==> src/rtl/prefetch_fetcher_pkg.sv <==
// Shared types for the per-warp prefetching instruction fetcher: fetcher/warp state encodings,
// request tags and the default prefetch depth.
package prefetch_fetcher_pkg;

  localparam int DEFAULT_PREFETCH_DEPTH = 4;

  typedef logic [1:0] fetcher_state_t;
  localparam fetcher_state_t FETCHER_IDLE     = 2'd0;
  localparam fetcher_state_t FETCHER_FETCHING = 2'd1;
  localparam fetcher_state_t FETCHER_DONE     = 2'd2;

  typedef logic [2:0] warp_state_t;
  localparam warp_state_t WARP_IDLE   = 3'd0;
  localparam warp_state_t WARP_FETCH  = 3'd1;
  localparam warp_state_t WARP_DECODE = 3'd2;

  typedef enum logic [1:0] {
    TAG_DEMAND   = 2'd0,
    TAG_PREFETCH = 2'd1,
    TAG_DISCARD  = 2'd2
  } fetch_tag_t;

endpackage

==> src/rtl/prefetch_fetcher_queue.sv <==
// In-order prefetch queue of {addr, instr} entries with wrap-around pointers.
// Flush beats push and pop; a push into a full queue is accepted only alongside a pop.
module prefetch_fetcher_queue #(
  parameter int DEPTH       = 4,
  parameter int ADDR_WIDTH  = 8,
  parameter int INSTR_WIDTH = 16,
  localparam int PW = $clog2(DEPTH),
  localparam int CW = $clog2(DEPTH + 1)
) (
  input  logic                   clk,
  input  logic                   reset,
  input  logic                   push,
  input  logic [ADDR_WIDTH-1:0]  push_addr,
  input  logic [INSTR_WIDTH-1:0] push_instr,
  input  logic                   pop,
  input  logic                   flush,
  output logic [ADDR_WIDTH-1:0]  head_addr,
  output logic [INSTR_WIDTH-1:0] head_instr,
  output logic [CW-1:0]          count
);

  localparam logic [CW-1:0] FULL_CNT = CW'(DEPTH);

  logic [ADDR_WIDTH-1:0]  addr_q  [DEPTH];
  logic [ADDR_WIDTH-1:0]  addr_d  [DEPTH];
  logic [INSTR_WIDTH-1:0] instr_q [DEPTH];
  logic [INSTR_WIDTH-1:0] instr_d [DEPTH];
  logic [PW-1:0]          rd_ptr_q, rd_ptr_d;
  logic [PW-1:0]          wr_ptr_q, wr_ptr_d;
  logic [CW-1:0]          count_q, count_d;
  logic                   do_pop, do_push;

  assign do_pop  = pop && (count_q != '0);
  assign do_push = push && ((count_q != FULL_CNT) || do_pop);

  always_comb begin
    addr_d   = addr_q;
    instr_d  = instr_q;
    rd_ptr_d = rd_ptr_q;
    wr_ptr_d = wr_ptr_q;
    count_d  = count_q;
    if (flush) begin
      rd_ptr_d = '0;
      wr_ptr_d = '0;
      count_d  = '0;
    end else begin
      if (do_push) begin
        addr_d[wr_ptr_q]  = push_addr;
        instr_d[wr_ptr_q] = push_instr;
        wr_ptr_d          = wr_ptr_q + PW'(1);
      end
      if (do_pop) begin
        rd_ptr_d = rd_ptr_q + PW'(1);
      end
      case ({do_push, do_pop})
        2'b10:   count_d = count_q + CW'(1);
        2'b01:   count_d = count_q - CW'(1);
        default: count_d = count_q;
      endcase
    end
  end

  always_ff @(posedge clk) begin
    if (reset) begin
      for (int i = 0; i < DEPTH; i++) begin
        addr_q[i]  <= '0;
        instr_q[i] <= '0;
      end
      rd_ptr_q <= '0;
      wr_ptr_q <= '0;
      count_q  <= '0;
    end else begin
      addr_q   <= addr_d;
      instr_q  <= instr_d;
      rd_ptr_q <= rd_ptr_d;
      wr_ptr_q <= wr_ptr_d;
      count_q  <= count_d;
    end
  end

  assign head_addr  = addr_q[rd_ptr_q];
  assign head_instr = instr_q[rd_ptr_q];
  assign count      = count_q;

endmodule

==> src/rtl/prefetch_fetcher.sv <==
// Per-warp instruction fetcher: sequential PCs are served from a prefetch queue in one cycle,
// anything else flushes the queue and refetches from the demand address.
module prefetch_fetcher
  import prefetch_fetcher_pkg::*;
#(
  parameter int DEPTH       = DEFAULT_PREFETCH_DEPTH,
  parameter int ADDR_WIDTH  = 8,
  parameter int INSTR_WIDTH = 16,
  localparam int CW = $clog2(DEPTH + 1)
) (
  input  logic                   clk,
  input  logic                   reset,
  input  warp_state_t            warp_state,
  input  logic [ADDR_WIDTH-1:0]  pc,
  input  logic                   prefetch_enable,
  input  logic                   instruction_mem_read_ready,
  input  logic [INSTR_WIDTH-1:0] instruction_mem_read_data,
  output logic                   instruction_mem_read_valid,
  output logic [ADDR_WIDTH-1:0]  instruction_mem_read_address,
  output fetcher_state_t         fetcher_state,
  output logic [INSTR_WIDTH-1:0] instruction,
  output logic [CW-1:0]          queue_count,
  output logic                   prefetch_hit
);

  localparam logic [CW-1:0] DEPTH_CNT = CW'(DEPTH);

  // Memory handshake: one read outstanding at most. valid/address hold until a cycle with
  // ready=1, which completes the read; valid is low on the following cycle. ready is
  // meaningless while valid=0.
  fetcher_state_t         state_q, state_d;
  logic [INSTR_WIDTH-1:0] instr_q, instr_d;
  logic                   valid_q, valid_d;
  logic [ADDR_WIDTH-1:0]  addr_q, addr_d;
  fetch_tag_t             tag_q, tag_d;
  logic [ADDR_WIDTH-1:0]  next_addr_q, next_addr_d;
  logic                   dpend_q, dpend_d;
  logic [ADDR_WIDTH-1:0]  daddr_q, daddr_d;
  logic                   hit_q, hit_d;

  logic                   q_push, q_pop, q_flush;
  logic [ADDR_WIDTH-1:0]  q_head_addr;
  logic [INSTR_WIDTH-1:0] q_head_instr;
  logic [CW-1:0]          q_count;
  logic                   resp, idle_fetch, hit, miss;

  prefetch_fetcher_queue #(
    .DEPTH      (DEPTH),
    .ADDR_WIDTH (ADDR_WIDTH),
    .INSTR_WIDTH(INSTR_WIDTH)
  ) u_queue (
    .clk       (clk),
    .reset     (reset),
    .push      (q_push),
    .push_addr (addr_q),
    .push_instr(instruction_mem_read_data),
    .pop       (q_pop),
    .flush     (q_flush),
    .head_addr (q_head_addr),
    .head_instr(q_head_instr),
    .count     (q_count)
  );

  assign resp       = valid_q && instruction_mem_read_ready;
  assign idle_fetch = (state_q == FETCHER_IDLE) && (warp_state == WARP_FETCH);
  assign hit        = idle_fetch && (q_count != '0) && (q_head_addr == pc);
  assign miss       = idle_fetch && !hit;

  always_comb begin
    state_d     = state_q;
    instr_d     = instr_q;
    valid_d     = valid_q;
    addr_d      = addr_q;
    tag_d       = tag_q;
    next_addr_d = next_addr_q;
    dpend_d     = dpend_q;
    daddr_d     = daddr_q;
    hit_d       = 1'b0;
    q_push      = 1'b0;
    q_pop       = 1'b0;
    q_flush     = 1'b0;

    if (resp) begin
      valid_d = 1'b0;
      case (tag_q)
        TAG_DEMAND: begin
          instr_d = instruction_mem_read_data;
          state_d = FETCHER_DONE;
        end
        TAG_PREFETCH: begin
          q_push      = 1'b1;
          next_addr_d = addr_q + 1'b1;
        end
        default: ;
      endcase
    end

    case (state_q)
      FETCHER_IDLE: begin
        if (hit) begin
          instr_d = q_head_instr;
          q_pop   = 1'b1;
          hit_d   = 1'b1;
          state_d = FETCHER_DONE;
        end else if (miss) begin
          // Flush also drops a prefetch response landing this same cycle.
          q_flush     = 1'b1;
          next_addr_d = pc + 1'b1;
          state_d     = FETCHER_FETCHING;
          if (valid_q && !resp) begin
            if (addr_q == pc) begin
              tag_d = TAG_DEMAND;
            end else begin
              tag_d   = TAG_DISCARD;
              dpend_d = 1'b1;
              daddr_d = pc;
            end
          end else if (valid_q) begin
            dpend_d = 1'b1;
            daddr_d = pc;
          end else begin
            valid_d = 1'b1;
            addr_d  = pc;
            tag_d   = TAG_DEMAND;
          end
        end
      end
      FETCHER_DONE: begin
        if (warp_state == WARP_DECODE) state_d = FETCHER_IDLE;
      end
      default: ;
    endcase

    // A deferred demand always wins the free port over a prefetch.
    if (!valid_q && dpend_q) begin
      valid_d = 1'b1;
      addr_d  = daddr_q;
      tag_d   = TAG_DEMAND;
      dpend_d = 1'b0;
    end else if (!valid_q && !miss && prefetch_enable && (q_count < DEPTH_CNT)) begin
      valid_d = 1'b1;
      addr_d  = next_addr_q;
      tag_d   = TAG_PREFETCH;
    end
  end

  always_ff @(posedge clk) begin
    if (reset) begin
      state_q     <= FETCHER_IDLE;
      instr_q     <= '0;
      valid_q     <= 1'b0;
      addr_q      <= '0;
      tag_q       <= TAG_DEMAND;
      next_addr_q <= '0;
      dpend_q     <= 1'b0;
      daddr_q     <= '0;
      hit_q       <= 1'b0;
    end else begin
      state_q     <= state_d;
      instr_q     <= instr_d;
      valid_q     <= valid_d;
      addr_q      <= addr_d;
      tag_q       <= tag_d;
      next_addr_q <= next_addr_d;
      dpend_q     <= dpend_d;
      daddr_q     <= daddr_d;
      hit_q       <= hit_d;
    end
  end

  assign instruction_mem_read_valid   = valid_q;
  assign instruction_mem_read_address = addr_q;
  assign fetcher_state                = state_q;
  assign instruction                  = instr_q;
  assign queue_count                  = q_count;
  assign prefetch_hit                 = hit_q;

endmodule

==> config.mk <==
export PLATFORM = ihp-sg13g2
export DESIGN_NAME = prefetch_fetcher
export DESIGN_NICKNAME = d
export VERILOG_FILES = /design/src/rtl/prefetch_fetcher_pkg.sv /design/src/rtl/prefetch_fetcher_queue.sv /design/src/rtl/prefetch_fetcher.sv
export SDC_FILE = /design/constraint.sdc
export NUM_CORES = 1
export LEC_CHECK = 0
export BUFFER_PORTS_ARGS = -buffer_cell sg13g2_buf_4
export CELL_PAD_IN_SITES_DETAIL_PLACEMENT = 1
export CELL_PAD_IN_SITES_GLOBAL_PLACEMENT = 2
export CORE_UTILIZATION = 30
export CTS_CLUSTER_SIZE = 6
export DETAILED_ROUTE_END_ITERATION = 8
export HOLD_SLACK_MARGIN = 0.03
export PLACE_DENSITY = 0.71
export SKIP_LAST_GASP = 1
export SLEW_MARGIN = 15
export SYNTH_ARGS = -nofsm -noshare
export SYNTH_HDL_FRONTEND = slang
export SYNTH_SLANG_ARGS = --single-unit
==> constraint.sdc <==
create_clock -name clk -period 2.25 [get_ports clk]
set_clock_uncertainty 0.15 [all_clocks]
set_input_delay 0.3375 -clock clk [delete_from_list [all_inputs] [get_ports clk]]
set_output_delay 0.3375 -clock clk [all_outputs]
set_load 0.01 [all_outputs]
==> ihp-sg13g2_excerpts/config.mk <==
# Some lines of ihp-sg13g2/config.mk
# The design's config.mk overrides what is set with ?=.
export DONT_USE_CELLS += \
sg13g2_lgcp_1 \
sg13g2_sighold \
sg13g2_slgcp_1 \
sg13g2_dfrbp_2
export IO_PLACER_V ?= Metal2
export IO_PLACER_H ?= Metal3
export CORE_MARGIN ?= 17.5
export PLACE_DENSITY ?= 0.65
export MIN_ROUTING_LAYER    ?= Metal2
export MAX_ROUTING_LAYER    ?= Metal5
==> ihp-sg13g2_excerpts/tech.lef <==
# Some lines of ihp-sg13g2/lef/sg13g2_tech.lef
LAYER Metal2
  TYPE ROUTING ;
  DIRECTION VERTICAL ;
  PITCH 0.48 ;
  WIDTH 0.20 ;
END Metal2
LAYER Metal3
  TYPE ROUTING ;
  DIRECTION HORIZONTAL ;
  PITCH 0.42 ;
  WIDTH 0.20 ;
END Metal3
LAYER Metal4
  TYPE ROUTING ;
  DIRECTION VERTICAL ;
  PITCH 0.48 ;
  WIDTH 0.20 ;
END Metal4
LAYER Metal5
  TYPE ROUTING ;
  DIRECTION HORIZONTAL ;
  PITCH 0.42 ;
  WIDTH 0.20 ;
END Metal5
# Some lines of ihp-sg13g2/lef/sg13g2_stdcell.lef
SITE CoreSite
  CLASS CORE ;
  SIZE 0.48 BY 3.78 ;
END CoreSite
==> ihp-sg13g2_excerpts/setRC.tcl <==
# Some lines of ihp-sg13g2/setRC.tcl
# Resistance in kohm and capacitance in pF, per um of wire. Final timing uses extracted values instead.
set_layer_rc -layer Metal2 -resistance 2.53519E-03 -capacitance 1.69121E-04
set_layer_rc -layer Metal3 -resistance 1.54329E-03 -capacitance 1.82832E-04
set_layer_rc -layer Metal4 -resistance 6.31424E-04 -capacitance 1.66454E-04
set_layer_rc -layer Metal5 -resistance 6.84051E-04 -capacitance 8.57431E-05
set_wire_rc -signal -resistance 2.07259E-03 -capacitance 1.73072E-04
set_wire_rc -clock -resistance 2.48603E-03 -capacitance 1.44812E-04
==> ihp-sg13g2_excerpts/cells.lib <==
/* An excerpt, not the whole library; the values are those that the flow read. Cells: for some kinds
   of gate, the type with the most instances after synthesis of the first run. It also covers part
   of the worst setup path after layout of the first run. Some of that path's arcs have their delay
   table, with only the index points near the path's slews and loads. Everything else is left out.
   */
/* ihp-sg13g2/lib/sg13g2_stdcell_typ_1p20V_25C.lib */
library (sg13g2_stdcell_typ_1p20V_25C) {
  delay_model : table_lookup;
  capacitive_load_unit (1,pf);
  leakage_power_unit : "1pW";
  time_unit : "1ns";
  voltage_unit : "1V";
  input_threshold_pct_fall : 50;
  input_threshold_pct_rise : 50;
  nom_temperature : 25;
  nom_voltage : 1.2;
  output_threshold_pct_fall : 50;
  output_threshold_pct_rise : 50;
  slew_lower_threshold_pct_fall : 20;
  slew_lower_threshold_pct_rise : 20;
  slew_upper_threshold_pct_fall : 80;
  slew_upper_threshold_pct_rise : 80;
  operating_conditions (sg13g2_stdcell_typ_1p20V_25C) {
    process : 1;
    temperature : 25;
    voltage : 1.2;
  }
  lu_table_template (TIMING_DELAY_7x7ds1) {
    variable_1 : input_net_transition;
    variable_2 : total_output_net_capacitance;
  }
  cell (sg13g2_buf_1) {
    area : 7.2576;
    cell_leakage_power : 110.317;
    pin (X) {
      direction : "output";
      function : "A";
    }
    pin (A) {
      direction : "input";
      capacitance : 0.00226339;
    }
  }
  cell (sg13g2_buf_8) {
    area : 23.5872;
    pin (X) {
      direction : "output";
      function : "A";
      timing () {
        related_pin : "A";
        timing_sense : positive_unate;
        timing_type : combinational;
        cell_rise (TIMING_DELAY_7x7ds1) {
          index_1 ("0.0966, 0.174, 0.3294");
          index_2 ("0.001, 0.1872");
          values ( \
            "0.0936785, 0.167695", \
            "0.118276, 0.194256", \
            "0.153844, 0.234287" \
          );
        }
      }
    }
    pin (A) {
      direction : "input";
      capacitance : 0.00856578;
    }
  }
  cell (sg13g2_dfrbpq_1) {
    area : 48.9888;
    cell_leakage_power : 510.516;
    pin (Q) {
      direction : "output";
      function : "IQ";
      timing () {
        related_pin : "CLK";
        timing_sense : non_unate;
        timing_type : rising_edge;
        cell_rise (TIMING_DELAY_7x7ds1) {
          index_1 ("0.0186, 0.0966");
          index_2 ("0.039, 0.0648, 0.108");
          values ( \
            "0.264872, 0.336742, 0.456284", \
            "0.303134, 0.374646, 0.494267" \
          );
        }
      }
    }
    pin (CLK) {
      direction : "input";
      capacitance : 0.00276968;
    }
    pin (D) {
      direction : "input";
      capacitance : 0.00141962;
    }
    pin (RESET_B) {
      direction : "input";
      capacitance : 0.00508666;
    }
    ff (IQ,IQN) {
      clear : "RESET_B'";
      clocked_on : "CLK";
      next_state : "D";
    }
  }
  cell (sg13g2_mux2_1) {
    area : 18.144;
    cell_leakage_power : 246.339;
    pin (X) {
      direction : "output";
      function : "(!S*A0)+(S*A1)";
      timing () {
        related_pin : "A1";
        timing_sense : positive_unate;
        timing_type : combinational;
        cell_rise (TIMING_DELAY_7x7ds1) {
          index_1 ("0.0186, 0.0966, 0.174");
          index_2 ("0.001, 0.0234");
          values ( \
            "0.0739772, 0.147182", \
            "0.10688, 0.181721", \
            "0.128941, 0.206308" \
          );
        }
      }
    }
    pin (A0) {
      direction : "input";
      capacitance : 0.00278055;
    }
    pin (A1) {
      direction : "input";
      capacitance : 0.00288461;
    }
    pin (S) {
      direction : "input";
      capacitance : 0.00505031;
    }
  }
  cell (sg13g2_nor2b_1) {
    area : 9.072;
    cell_leakage_power : 130.258;
    pin (Y) {
      direction : "output";
      function : "!(A+!B_N)";
    }
    pin (A) {
      direction : "input";
      capacitance : 0.00292348;
    }
    pin (B_N) {
      direction : "input";
      capacitance : 0.00226593;
    }
  }
  cell (sg13g2_xnor2_1) {
    area : 14.5152;
    pin (Y) {
      direction : "output";
      function : "!(A^B)";
      timing () {
        related_pin : "B";
        timing_sense : non_unate;
        timing_type : combinational;
        cell_rise (TIMING_DELAY_7x7ds1) {
          index_1 ("0.0186, 0.0966");
          index_2 ("0.001, 0.0234");
          values ( \
            "0.04714, 0.18021", \
            "0.0754391, 0.216223" \
          );
        }
      }
    }
    pin (A) {
      direction : "input";
      capacitance : 0.00562179;
    }
    pin (B) {
      direction : "input";
      capacitance : 0.00508831;
    }
  }
}
# Use of the excerpt's cells after synthesis of the first run
[synth_cells_by_type]
columns = ["lib_cell", "count", "area_um2"]
rows = [
  ["dfrbpq_1", 150, 7348.3],
  ["nor2b_1", 138, 1251.9],
  ["mux2_1", 116, 2104.7],
  ["buf_1", 57, 413.7],
  ["xnor2_1", 33, 479.0],
  ["buf_8", 6, 141.5],
  ["types not in the excerpt (26)", 322, 3588.5],
  ["total", 822, 15327.7],
]

# Worst setup path after layout of the first run, arc by arc
# Extracted parasitics: loads include the wires, and delays are computed at the effective capacitance, not at the whole load.
[layout_launch]
path_kind = "register -> register"
launch_clk_at_ns = 0.3731
[layout_path_arcs]
columns = ["lib_cell", "arc", "edge_in_out", "input_wire_delay_ns", "input_slew_ns", "load_cap_pF", "cell_delay_ns"]
rows = [
  ["dfrbpq_1", "CLK -> Q", "rise -> rise", 0.0000, 0.0293, 0.0466, 0.2908],
  ["buf_8", "A -> X", "rise -> rise", 0.0011, 0.1936, 0.0519, 0.1434],
  ["mux2_1", "S -> X", "rise -> fall", 0.0007, 0.0445, 0.0065, 0.1658],
  ["xnor2_1", "B -> Y", "fall -> rise", 0.0000, 0.0437, 0.0111, 0.1173],
  ["and4_1", "B -> X", "rise -> rise", 0.0001, 0.1198, 0.0091, 0.1944],
  ["mux2_1", "A1 -> X", "rise -> rise", 0.0001, 0.0609, 0.0177, 0.1466],
  ["buf_2", "A -> X", "rise -> rise", 0.0005, 0.0859, 0.0276, 0.1295],
  ["buf_1", "A -> X", "rise -> rise", 0.0002, 0.0669, 0.0216, 0.1308],
  ["nand3_1", "A -> Y", "rise -> fall", 0.0002, 0.0953, 0.0147, 0.1593],
  ["o21ai_1", "A2 -> Y", "fall -> rise", 0.0002, 0.1470, 0.0081, 0.1564],
  ["mux2_1", "S -> X", "rise -> fall", 0.0001, 0.1270, 0.0032, 0.1867],
]
[layout_capture]
arrival_time_ns = 2.1972
t_required_ns = 2.3546
setup_slack_ns = 0.1574

==> results.md, run 1 <==
* DP Wirelength at 25,100 um
* CTS tree: done
* Root Driver: buf_8
* Synthesis Warnings at 1
* Share of layout cells above drive strength 1 at 0.121
* Die H at 261 um
* Number of global-route vias before repair at 7,221
* Compound-Gate Fraction of Synth Area at 0.0612
* RD Place Congestion at 0.495
* Synth area leader: dfrbpq_1
* Worst-margin pin slew at 0.498 ns
* CTS H-tree lvls at 5
* XOR/XNOR share of the synthesized area at 0.0331
* Latest clock arrival within the worst-skew pair at 0.38 ns
* First-pass GRT wire length at 51,900 um
* Critical path cell sequence: buf_8 > mux2_1 > xnor2_1 > and4_1 > mux2_1 > buf_2 > buf_1 > nand3_1 > o21ai_1 > mux2_1
* FMAX at 478 MHz
* # diodes at 0
* Outcome: complete, but fails checks
* Largest net degree at the start of global routing at 17
* Final setup vio count at 0
* Worst path depth at 10
* CP startpoint kind: flip-flop
* Simple-gate share of the synthesized area at 0.183
* CTS buffer count at 49
* Register bit count reported by yosys at 150
* Initial DRC Count at 307
* Main combinational cell family by area after synthesis: multiplexers
* Row cnt at 59
* Hold Path Class: in -> reg
* N_taps at 0
* Synth top area share at 0.479
* Final Instance Count excl. Fillers at 1,123
* Crit share post-route at 0.930
* Via count at 6,428
* Global Route Usage Sum at 0.0662
* Critical Path RT at 2.35 ns
* Layout area overhead at 25.6%
* IO Pins at 62
* Max Slew Vio Count at 0
* Tmin final at 2.09 ns
* Cell count after synthesis at 822
* Clk buf depth at 3
* Drt pass-1 iters at 4
* R2R depth at 10
* Worst vdd ir at 7.95 mV
* CP max stage cell: dfrbpq_1
* Failing checks: max-fanout violations
* Total core area at 50,300 um^2
* Crit Path Class: reg -> reg
* Worst R2R Setup Slack at 0.16 ns
* Max incr delay on CP at 0.29 ns
* Die ar. at 68,100 um^2
* Clock sink count at 150
* Starting Density at 0.305
* Commonest non-fill, non-tap cells in the layout: dfrbpq_1 (150), tiehi (150), nor2b_1 (138)
* Metal3 routed WL at 15,300 um
* Synth cell types at 32
* Buf/Inv on CP at 3
* Inst Count DP at 1,048
* R2r endpoint: u_queue.count[1]$_SDFFE_PP0P_
* # DRC at 0
* Max FO, Critical Path at 8
* Initial antenna violation count at 0
* Reg2Reg Launch Point: u_queue.rd_ptr_q[1]$_SDFFE_PP0P_
* Drt wl/cell at 29.9 um
* CP most frequent cell: mux2_1
* TNS Setup at 0 ns
* Grt total ovfl at 0
* Max-fanout violation count at 1
* Post CTS Setup Buffer Count at 0
* Leakage at 1.96 uW
* Post-synthesis mux area share at 0.187
* Crit path DAT at 2.20 ns
* Syn avg cell area at 18.6 um^2
* Hold Crit Start: instruction_mem_read_data[6]
* Hold Path Stages at 3
* Hold Fails Final Rpt at 0
* Remaining antenna violation count after routing at 0
* Die W at 261 um
* CP top delay family: multiplexers
* MaxCap Viol Count at 0
* Hold Path End: instruction[6]$_SDFF_PP0_
* Worst Setup End Kind: flip-flop
* Cell Area, Synth at 15,300 um^2
* Share of the yosys chip area belonging to registers at 0.479
* Nets at 1,146
* WL Metal2 at 18,000 um
* Routed wire length at 33,600 um
* PwrDens at 371 nW/um^2
* Unrepaired setup endpoints after global routing: no
* Port Buffer Count at 61
* Largest cells by area after synthesis: dfrbpq_1 (48%), mux2_1 (14%), nor2b_1 (8.2%), mux4_1 (5.0%), xnor2_1 (3.1%)
* Clock slew at reported path FFs at 0.03 ns
* Slew headroom at 0.801
* Commonest register cell after synthesis: dfrbpq_1
* Metal4 Wirelength at 251 um
* Via/cell ratio at 5.72
synthesized netlist by cell type (3+ instances only):
cell type  number
dfrbpq_1      150
nor2b_1       138
mux2_1        116
buf_1          57
nor2_1         55
nor3_1         38
xnor2_1        33
a21oi_1        32
nand2_1        30
a221oi_1       25
mux4_1         20
o21ai_1        18
inv_1          17
nand2b_1       15
a22oi_1        10
buf_4          10
nand3_1         9
buf_2           7
buf_8           6
or2_1           6
nand4_1         5
or3_1           4
and2_1          3
and4_1          3
nand3b_1        3
nor4_1          3
logic make-up (layout without fill, tap and decap cells):
family                 Yosys count  count (layout)
AO/OA/AOI/OAI                   86              86
XOR/XNOR                        35              35
other                            1             150
flip-flops                     150             150
buffers and inverters           97             249
AND/OR/NAND/NOR                317             317
multiplexers                   136             136
state kept, by name (all words and copies together) (netlist names):
| name | cells |
|---|---|
| daddr_q | 8 |
| dpend_q | 1 |
| fetcher_state | 2 |
| instruction | 16 |
| instruction_mem_read_address | 8 |
| instruction_mem_read_valid | 1 |
| next_addr_q | 8 |
| prefetch_hit | 1 |
| tag_q | 2 |
| u_queue.addr_q | 32 |
| u_queue.count | 3 |
| u_queue.instr_q | 64 |
| u_queue.rd_ptr_q | 2 |
| u_queue.wr_ptr_q | 2 |
metal layers:
metal / up-vias / GRT usage / share of wire
Metal1: 3419 / - / -
Metal5: - / 0 / 0
Metal2: 2958 / 0.159 / 0.54
Metal3: 51 / 0.110 / 0.46
Metal4: 0 / 0 / 0.0075
worst max path at each step:
stage / from / endpoint / slack, ns
after floorplan: warp_state[1] / u_queue.count[0]$_SDFFE_PP0P_ / 0.37
after detailed placement: warp_state[1] / instruction[0]$_SDFF_PP0_ / 0.12
after global routing: u_queue.rd_ptr_q[1]$_SDFFE_PP0P_ / u_queue.addr_q[28]$_SDFFE_PP0P_ / 0.03
after CTS: u_queue.rd_ptr_q[1]$_SDFFE_PP0P_ / instruction[2]$_SDFF_PP0_ / 0.09
final: u_queue.rd_ptr_q[1]$_SDFFE_PP0P_ / u_queue.count[1]$_SDFFE_PP0P_ / 0.16
after global placement: warp_state[1] / instruction[0]$_SDFF_PP0_ / 0.21
power breakdown:
part / internal (uW) / switching [uW]
registers: 3670 / 24.6
clock network: 2120 / 985
logic: 154 / 202
per-stage QoR:
stage	instance area [um^2]	hold slack, ns	utilization	worst slack [ns]	power (uW)
2_1_floorplan	16400	0.134	-	0.368	3920
3_3_place_gp	17400	0.148	0.347	0.207	4060
3_5_place_dp	17400	0.154	0.347	0.123	4060
4_1_cts	19200	0.0303	0.382	0.0936	7190
5_1_grt	19300	0.0318	0.383	0.0310	7360
6_report	19300	0.0556	0.383	0.157	7150
area by class of cell:
cell class / count / area, um^2
fillers: 3436 / 31100
flip-flops and latches: 150 / 7350
multi-input cells: 574 / 7120
repair buffers: 173 / 2050
clock buffers: 49 / 1500
tie cells: 150 / 1090
inverters: 17 / 92.5
clock inverters: 10 / 54.4
worst reg2reg max path, stage delays in order, from the launching register on:
cell	delay, ns
dfrbpq_1	0.29
buf_8	0.14
mux2_1	0.17
xnor2_1	0.12
and4_1	0.19
mux2_1	0.15
buf_2	0.13
buf_1	0.13
nand3_1	0.16
o21ai_1	0.16
mux2_1	0.19
repair_timing:
action / 4_1_cts / 5_1_grt
hold endpoints to repair: 14 / 2
hold buffers: 14 / 2
endpoints found under the setup margin: 0 / 4
gates resized for setup: 0 / 2
Note: power is estimated with default switching activity, not from simulation.
==> run 2: changes to the inputs <==
--- a/config.mk
+++ b/config.mk
@@ -12,9 +12,10 @@
 export CTS_CLUSTER_SIZE = 6
 export DETAILED_ROUTE_END_ITERATION = 8
 export HOLD_SLACK_MARGIN = 0.03
-export PLACE_DENSITY = 0.71
+export PLACE_DENSITY = 0.7
 export SKIP_LAST_GASP = 1
 export SLEW_MARGIN = 15
 export SYNTH_ARGS = -nofsm -noshare
 export SYNTH_HDL_FRONTEND = slang
+export SYNTH_HIERARCHICAL = 1
 export SYNTH_SLANG_ARGS = --single-unit
==> run 2 against run 1 <==
  * The flow still finishes with violations (max-fanout violations)
  * Sequential power is essentially flat
  * Die area grew 0.56%
  * First-iteration DRC count shrank 34%
  * Synthesized area grew 0.65%
  * Cell area is essentially flat
  * Sequential share of layout area is essentially flat
  * Synthesized cell count shrank 6.4%
  * Maximum frequency shrank 3.9%
  * Highest routed layer unchanged
==> results.md, run 2 <==
* Outcome: complete, but fails checks
* Failing checks: max-fanout violations
* Critical Path RT at 2.36 ns (about the same)
* Max reg flops at 64 (unchanged)
* Inst Count DP at 1,016 (-3.1%)
* Syn avg cell area at 20.1 um^2 (+7.6%)
* XOR/XNOR share of the synthesized area at 0.0320 (-0.00116)
* # diodes at 0 (unchanged)
* Port Buffer Count at 61 (unchanged)
* Clock sink count at 150 (unchanged)
* Cell Area, Synth at 15,400 um^2 (+0.65%)
* Reg with most FFs: u_queue/instr_q
* Unrepaired setup endpoints after global routing: yes
* Area after DPL at 17,300 um^2 (-0.73%)
* Synth area leader: dfrbpq_1
* R2R depth at 13 (+3)
* Worst Setup End Kind: flip-flop
* Grt total ovfl at 0 (unchanged)
* Max-fanout violation count at 1 (unchanged)
* Top-count cell post-synth: dfrbpq_1
* Crit path launch: u_queue/rd_ptr_q[0]$_SDFFE_PP0P_
* Worst vdd ir at 3.78 mV (-52%)
* Via count at 6,015 (-6.4%)
* Hold Crit Start: pc[7]
* R2r endpoint: u_queue/instr_q[24]$_SDFFE_PP0P_
* Latest clock arrival within the worst-skew pair at 0.37 ns (about the same)
* Hold Path Class: in -> reg
* Commonest non-fill, non-tap cells in the layout: tiehi (150), dfrbpq_1 (148), mux2_1 (123), nor2b_1 (123), buf_1 (80)
* Share of layout cells above drive strength 1 at 0.154 (+0.0332)
* DP Wirelength at 23,900 um (-5.0%)
* Crit path DAT at 2.28 ns (+0.08 ns)
* WL Metal2 at 17,600 um (-2.3%)
* CTS tree: done
* Leakage at 1.98 uW (+0.85%)
* Hold Path Stages at 3 (unchanged)
* Synthesis Warnings at 4 (+3)
* FMAX at 459 MHz (-3.9%)
* CTS buffer count at 49 (unchanged)
* Die W at 262 um (+0.28%)
* Largest net degree at the start of global routing at 17 (unchanged)
* PwrDens at 373 nW/um^2 (+0.47%)
* MaxCap Viol Count at 0 (unchanged)
* Final setup vio count at 0 (unchanged)
* Commonest cells in the synthesized netlist: dfrbpq_1 (150), mux2_1 (123), nor2b_1 (123)
* Metal3 routed WL at 14,400 um (-5.7%)
* Drt wl/cell at 29.4 um (-1.7%)
* Number of global-route vias before repair at 6,732 (-6.8%)
* Initial antenna violation count at 0 (unchanged)
* Reg2Reg Launch Point: u_queue/rd_ptr_q[0]$_SDFFE_PP0P_
* Nets at 1,118 (-2.4%)
* Root Driver: buf_8
* First-pass GRT wire length at 49,100 um (-5.4%)
* Global Route Usage Sum at 0.0628 (-0.00334)
* Post-synthesis mux area share at 0.214 (+0.0272)
* Drt pass-1 iters at 4 (unchanged)
* CP startpoint kind: flip-flop
* Main combinational cell family by area after synthesis: multiplexers
* N_taps at 0 (unchanged)
* Register bit count reported by yosys at 150 (unchanged)
* Crit share post-route at 0.968 (+0.0376)
* Routed wire length at 32,200 um (-4.2%)
* Share of the yosys chip area belonging to registers at 0.476 (-0.00311)
* Metal4 Wirelength at 133 um (-47%)
* Clk buf depth at 3 (unchanged)
* Synth cell types at 41 (+28%)
* Row cnt at 59 (unchanged)
* Crit Path Class: reg -> reg
* IO Pins at 62 (unchanged)
* Clock slew at reported path FFs at 0.03 ns (about the same)
* Layout area overhead at 24.9%
* Die H at 262 um (+0.28%)
* Final Instance Count excl. Fillers at 1,095 (-2.5%)
* Most common cell after layout, fill and taps aside: tiehi
* Via/cell ratio at 5.49 (-4.0%)
* Compound-Gate Fraction of Synth Area at 0.0366 (-0.0246)
* Max Slew Vio Count at 0 (unchanged)
* Hold Path End: next_addr_q[7]$_SDFF_PP0_
* Total core area at 50,400 um^2 (+0.21%)
* Initial DRC Count at 203 (-34%)
* Max FO, Critical Path at 8 (unchanged)
* Simple-gate share of the synthesized area at 0.172 (-0.0108)
* Die ar. at 68,500 um^2 (+0.56%)
* Remaining antenna violation count after routing at 0 (unchanged)
* Synth top area share at 0.476 (-0.00311)
* Cell count after synthesis at 769 (-6.4%)
* Hold Fails Final Rpt at 0 (unchanged)
* Worst R2R Setup Slack at 0.07 ns (-0.08 ns)
* Slew headroom at 0.784 (-0.0174)
* Tmin final at 2.18 ns (+0.0847 ns)
* Largest cells by area after synthesis: dfrbpq_1 (48%), mux2_1 (14%), nor2b_1 (7.2%), mux4_1 (5.9%), buf_8 (2.6%)
* RD Place Congestion at 0.477 (-3.7%)
* Worst-margin pin slew at 0.541 ns (+0.0435 ns)
* Final instance area at 19,300 um^2 (about the same)
* Starting Density at 0.306 (+0.00133)
* # DRC at 0 (unchanged)
* # fillers at 3,414 (-0.64%)
* CTS H-tree lvls at 5 (unchanged)
* Commonest register cell after synthesis: dfrbpq_1
[run 2: changes by cell type in the layout (fill, tap and decap cells not counted), sizes merged, moves of 18 or more]
cell    change
buf        +21
xnor2      -19
xor2       +18
a221oi     -22
[run 2: timing repair]
action / 4_1_cts / 5_1_grt
pin swaps: 3 / 6
gates resized for setup: 2 / 30
setup buffers: 8 / 12
hold buffers: 1 / 0
endpoints found under the hold margin: 1 / 0
endpoints found under the setup margin: 35 / 109
gates cloned: 0 / 0
[run 2: final cells by class]
type                            instances  area [um^2]  share of cell area
Clock inverter                         10         54.4             0.00282
Tie cell                              150         1090              0.0565
Inverter                               16         90.7             0.00471
Multi-Input combinational cell        541         7020               0.364
Sequential cell                       150         7350               0.381
Clock buffer                           49         1500              0.0780
Timing Repair Buffer                  179         2170               0.112
[run 2: cell families (layout without fill, tap and decap cells)]
group,Yosys count,after routing
AO/OA/AOI/OAI,57,57
XOR/XNOR,34,34
buffers and inverters,76,254
flip-flops,150,150
multiplexers,155,155
other,2,150
AND/OR/NAND/NOR,295,295
[run 2: metal layers]
| metal | vias to the layer above | part of all wire | track usage |
|---|---|---|---|
| Metal1 | 3290 | - | - |
| Metal4 | 0 | 0.0041 | 0 |
| Metal2 | 2705 | 0.55 | 0.153 |
| Metal5 | - | 0 | 0 |
| Metal3 | 20 | 0.45 | 0.104 |
[run 2: how the worst max path moves through the flow]
stage	end	slack (ns)	depth (start not counted)
6_report	u_queue/instr_q[24]$_SDFFE_PP0P_	0.07	13
5_1_grt	u_queue/instr_q[20]$_SDFFE_PP0P_	-0.08	13
4_1_cts	u_queue/instr_q[35]$_SDFFE_PP0P_	0.003	13
3_5_place_dp	u_queue/instr_q[23]$_SDFFE_PP0P_	0.001	11
2_1_floorplan	u_queue/instr_q[21]$_SDFFE_PP0P_	-0.12	17
3_3_place_gp	instruction[0]$_SDFF_PP0_	0.02	10
[run 2: critical path, stage by stage (launching register included)]
cell and delay, ns:
dfrbpq_2 0.19, buf_8 0.09, mux4_1 0.24, xnor2_1 0.09
nand4_1 0.20, or4_1 0.25, nor2_2 0.06, nand2b_1 0.08
o21ai_1 0.06, buf_4 0.10, or4_1 0.20, buf_1 0.11
buf_8 0.10, mux2_1 0.14
[run 2: stage by stage]
stage           util  TNS [ns]  hold slack, ns  worst slack (ns)  power, uW
6_report       0.382         0          0.0745            0.0727       7190
5_1_grt        0.382     -2.82          0.0640           -0.0822       7430
4_1_cts        0.376         0          0.0449           0.00272       7250
3_5_place_dp   0.343         0           0.141           0.00137       4130
3_3_place_gp   0.343         0           0.134            0.0207       4130
2_1_floorplan      -     -9.74           0.128            -0.115       3970
[run 2: report_power, final]
group	switching, uW	total [uW]	internal (uW)
sequential	26.4	3700	3680
combinational	216	401	184
clock	968	3090	2120
==> run 3: changes to the inputs <==
--- a/config.mk
+++ b/config.mk
@@ -6,13 +6,13 @@
 export NUM_CORES = 1
 export LEC_CHECK = 0
 export BUFFER_PORTS_ARGS = -buffer_cell sg13g2_buf_4
-export CELL_PAD_IN_SITES_DETAIL_PLACEMENT = 1
-export CELL_PAD_IN_SITES_GLOBAL_PLACEMENT = 2
+export CELL_PAD_IN_SITES_DETAIL_PLACEMENT = 0
+export CELL_PAD_IN_SITES_GLOBAL_PLACEMENT = 1
 export CORE_UTILIZATION = 30
 export CTS_CLUSTER_SIZE = 6
 export DETAILED_ROUTE_END_ITERATION = 8
 export HOLD_SLACK_MARGIN = 0.03
-export PLACE_DENSITY = 0.7
+export PLACE_DENSITY = 0.63
 export SKIP_LAST_GASP = 1
 export SLEW_MARGIN = 15
 export SYNTH_ARGS = -nofsm -noshare
==> run 3 against run 2 <==
  * The flow finishes with violations (max-fanout violations, negative setup slack)
  * Setup slack got worse by 0.093 ns
  * Maximum frequency down 4.1%
  * Combinational power fell by 1%
  * Sequential share of layout area decreased by 0.56 points
  * Wire length fell by 5.4%
==> results.md, run 3 (same netlist as run 2, synthesis figures left out) <==
* Area of the multi-input gates at 7020 um^2 (about the same)
* Max-fanout violation count at 1 (unchanged)
* N_taps at 0 (unchanged)
* Final instance area at 19,600 um^2 (+1.5%)
* CP startpoint kind: flip-flop
* Final Instance Count excl. Fillers at 1,096 (+0.091%)
* Remaining antenna violation count after routing at 0 (unchanged)
* Worst path depth at 13 (unchanged)
* Latest clock arrival within the worst-skew pair at 0.37 ns (about the same)
* Hold Path Class: in -> reg
* CTS buffer count at 49 (unchanged)
* Max Slew Vio Count at 0 (unchanged)
* DP Wirelength at 22,200 um (-6.8%)
* First-pass GRT wire length at 46,600 um (-5.2%)
* Layout area overhead at 26.8%
* Most common cell after layout, fill and taps aside: tiehi
* RD Place Congestion at 0.498 (+4.4%)
* Crit Path Class: reg -> reg
* Leakage at 2.06 uW (+3.7%)
* Crit share post-route at 1.01 (+0.0415)
* Initial DRC Count at 163 (-20%)
* WL Metal2 at 15,700 um (-11%)
* Nets at 1,119 (+0.089%)
* Metal4 Wirelength at 153 um (+15%)
* PnR worst setup slack at -0.0207 ns (-0.0934 ns)
* FF/Latch Area at 7350 um^2 (about the same)
* Inst Count DP at 1,009 (-0.69%)
* Row cnt at 59 (unchanged)
* TNS Setup at -0.0838 ns (-0.0838 ns)
* PwrDens at 367 nW/um^2 (-1.6%)
* CTS tree: done
* Die H at 262 um (unchanged)
* Initial antenna violation count at 0 (unchanged)
* Hold Fails Final Rpt at 0 (unchanged)
* FMAX at 440 MHz (-4.1%)
* Critical path cell sequence: buf_2 > mux4_1 > xnor2_1 > nand4_1 > or4_1 > nor2_2 > nand2b_1 > o21ai_1 > buf_4 > or4_1 > buf_8 > buf_4 > mux2_2
* Clock slew at reported path FFs at 0.02 ns (about the same)
* Total core area at 50,400 um^2 (unchanged)
* Port Buffer Count at 61 (unchanged)
* IO Pins at 62 (unchanged)
* Crit path DAT at 2.37 ns (+0.09 ns)
* Reg with most FFs: u_queue/instr_q
* Outcome: complete, but fails checks
* Starting Density at 0.306 (unchanged)
* CTS H-tree lvls at 5 (unchanged)
* Drt wl/cell at 27.8 um (-5.5%)
* Drt pass-1 iters at 4 (unchanged)
* Worst vdd ir at 8.37 mV (+120%)
* Clock sink count at 150 (unchanged)
* R2R depth at 13 (unchanged)
* Clk buf depth at 3 (unchanged)
* Buf/Inv on CP at 4 (unchanged)
* Unrepaired setup endpoints after global routing: yes
* Max incr delay on CP at 0.26 ns (about the same)
* MaxCap Viol Count at 0 (unchanged)
* Hold Path Stages at 3 (unchanged)
* Metal3 routed WL at 14,600 um (+0.97%)
* CP top delay family: simple AND/OR/NAND/NOR gates
* CP max stage cell: or4_1
* Area after DPL at 17,400 um^2 (+0.27%)
* Final setup vio count at 15 (+15)
* Die ar. at 68,500 um^2 (unchanged)
* Max reg flops at 64 (unchanged)
* Routed wire length at 30,400 um (-5.4%)
* Share of layout cells above drive strength 1 at 0.161 (+0.00716)
* Number of global-route vias before repair at 6,554 (-2.6%)
* Root Driver: buf_8
* Critical Path RT at 2.35 ns (about the same)
* Via/cell ratio at 5.51 (+0.37%)
* Largest net degree at the start of global routing at 17 (unchanged)
* Worst-margin pin slew at 0.446 ns (-0.0958 ns)
* Grt total ovfl at 0 (unchanged)
* Global Route Usage Sum at 0.0591 (-0.00368)
* Max FO, Critical Path at 5 (-3)
* Worst Setup End Kind: flip-flop
* Tmin final at 2.27 ns (+0.0934 ns)
* Failing checks: max-fanout violations, negative setup slack
* Die W at 262 um (unchanged)
* Commonest non-fill, non-tap cells in the layout: tiehi (150), dfrbpq_1 (149), mux2_1 (123), nor2b_1 (123), buf_1 (74)
* Slew headroom at 0.822 (+0.0382)
* Worst R2R Setup Slack at -0.02 ns (-0.09 ns)
* # DRC at 0 (unchanged)
* # fillers at 3,125 (-8.5%)
* # diodes at 0 (unchanged)
* Via count at 6,043 (+0.47%)
## run 3: cell types whose count changed in the layout (fill, tap and decap cells not counted), sizes merged
cell,previous run,this run
dlygate4sd3,1,0
buf,227,229
## run 3: cell type report
cell class	count	area share
clock buffers	49	0.0769
multi-input cells	541	0.359
clock inverters	10	0.00278
flip-flops and latches	150	0.376
repair buffers	180	0.125
inverters	16	0.00464
tie cells	150	0.0557
## run 3: worst min-delay path, delay by kind of cell
family,cells,cell delay [ns]
AND/OR/NAND/NOR,1,0.06
AO/OA/AOI/OAI,1,0.07
buffers and inverters,1,0.07
## run 3: worst paths after layout
| kind | to | start |
|---|---|---|
| worst max-delay path | u_queue/addr_q[7]$_SDFFE_PP0P_ | u_queue/rd_ptr_q[0]$_SDFFE_PP0P_ |
| worst min register to register | daddr_q[5]$_SDFFE_PP0P_ | daddr_q[5]$_SDFFE_PP0P_ |
| worst min-delay path | tag_q[0]$_SDFFE_PP0P_ | prefetch_enable |
| worst max register to register | u_queue/addr_q[7]$_SDFFE_PP0P_ | u_queue/rd_ptr_q[0]$_SDFFE_PP0P_ |
## run 3: where the power goes
part | switching, uW | internal [uW]
logic | 213 | 182
clock network | 961 | 2120
registers | 28.0 | 3680
total | 1200 | 5980
## run 3: timing repair
| item | in CTS | in global routing |
|---|---|---|
| resized for setup | 5 | 37 |
| setup endpoints to repair | 43 | 101 |
| pin swaps | 3 | 8 |
| setup buffers | 5 | 23 |
| hold buffers | 0 | 0 |
## run 3: layer usage
layer,vias to the layer above,share of wire,GRT usage
Metal4,0,0.0050,0
Metal3,40,0.48,0.105
Metal2,2704,0.52,0.134
Metal5,-,0,0
Metal1,3299,-,-
## run 3: stage by stage
stage,util,power [uW],hold slack [ns],setup WS [ns]
3_5_place_dp,0.344,4120,0.146,-0.0661
3_3_place_gp,0.344,4120,0.143,-0.0161
6_report,0.388,7180,0.0605,-0.0207
4_1_cts,0.376,7210,0.0415,-0.000150
5_1_grt,0.388,7390,0.0501,-0.149
2_1_floorplan,-,3970,0.128,-0.115
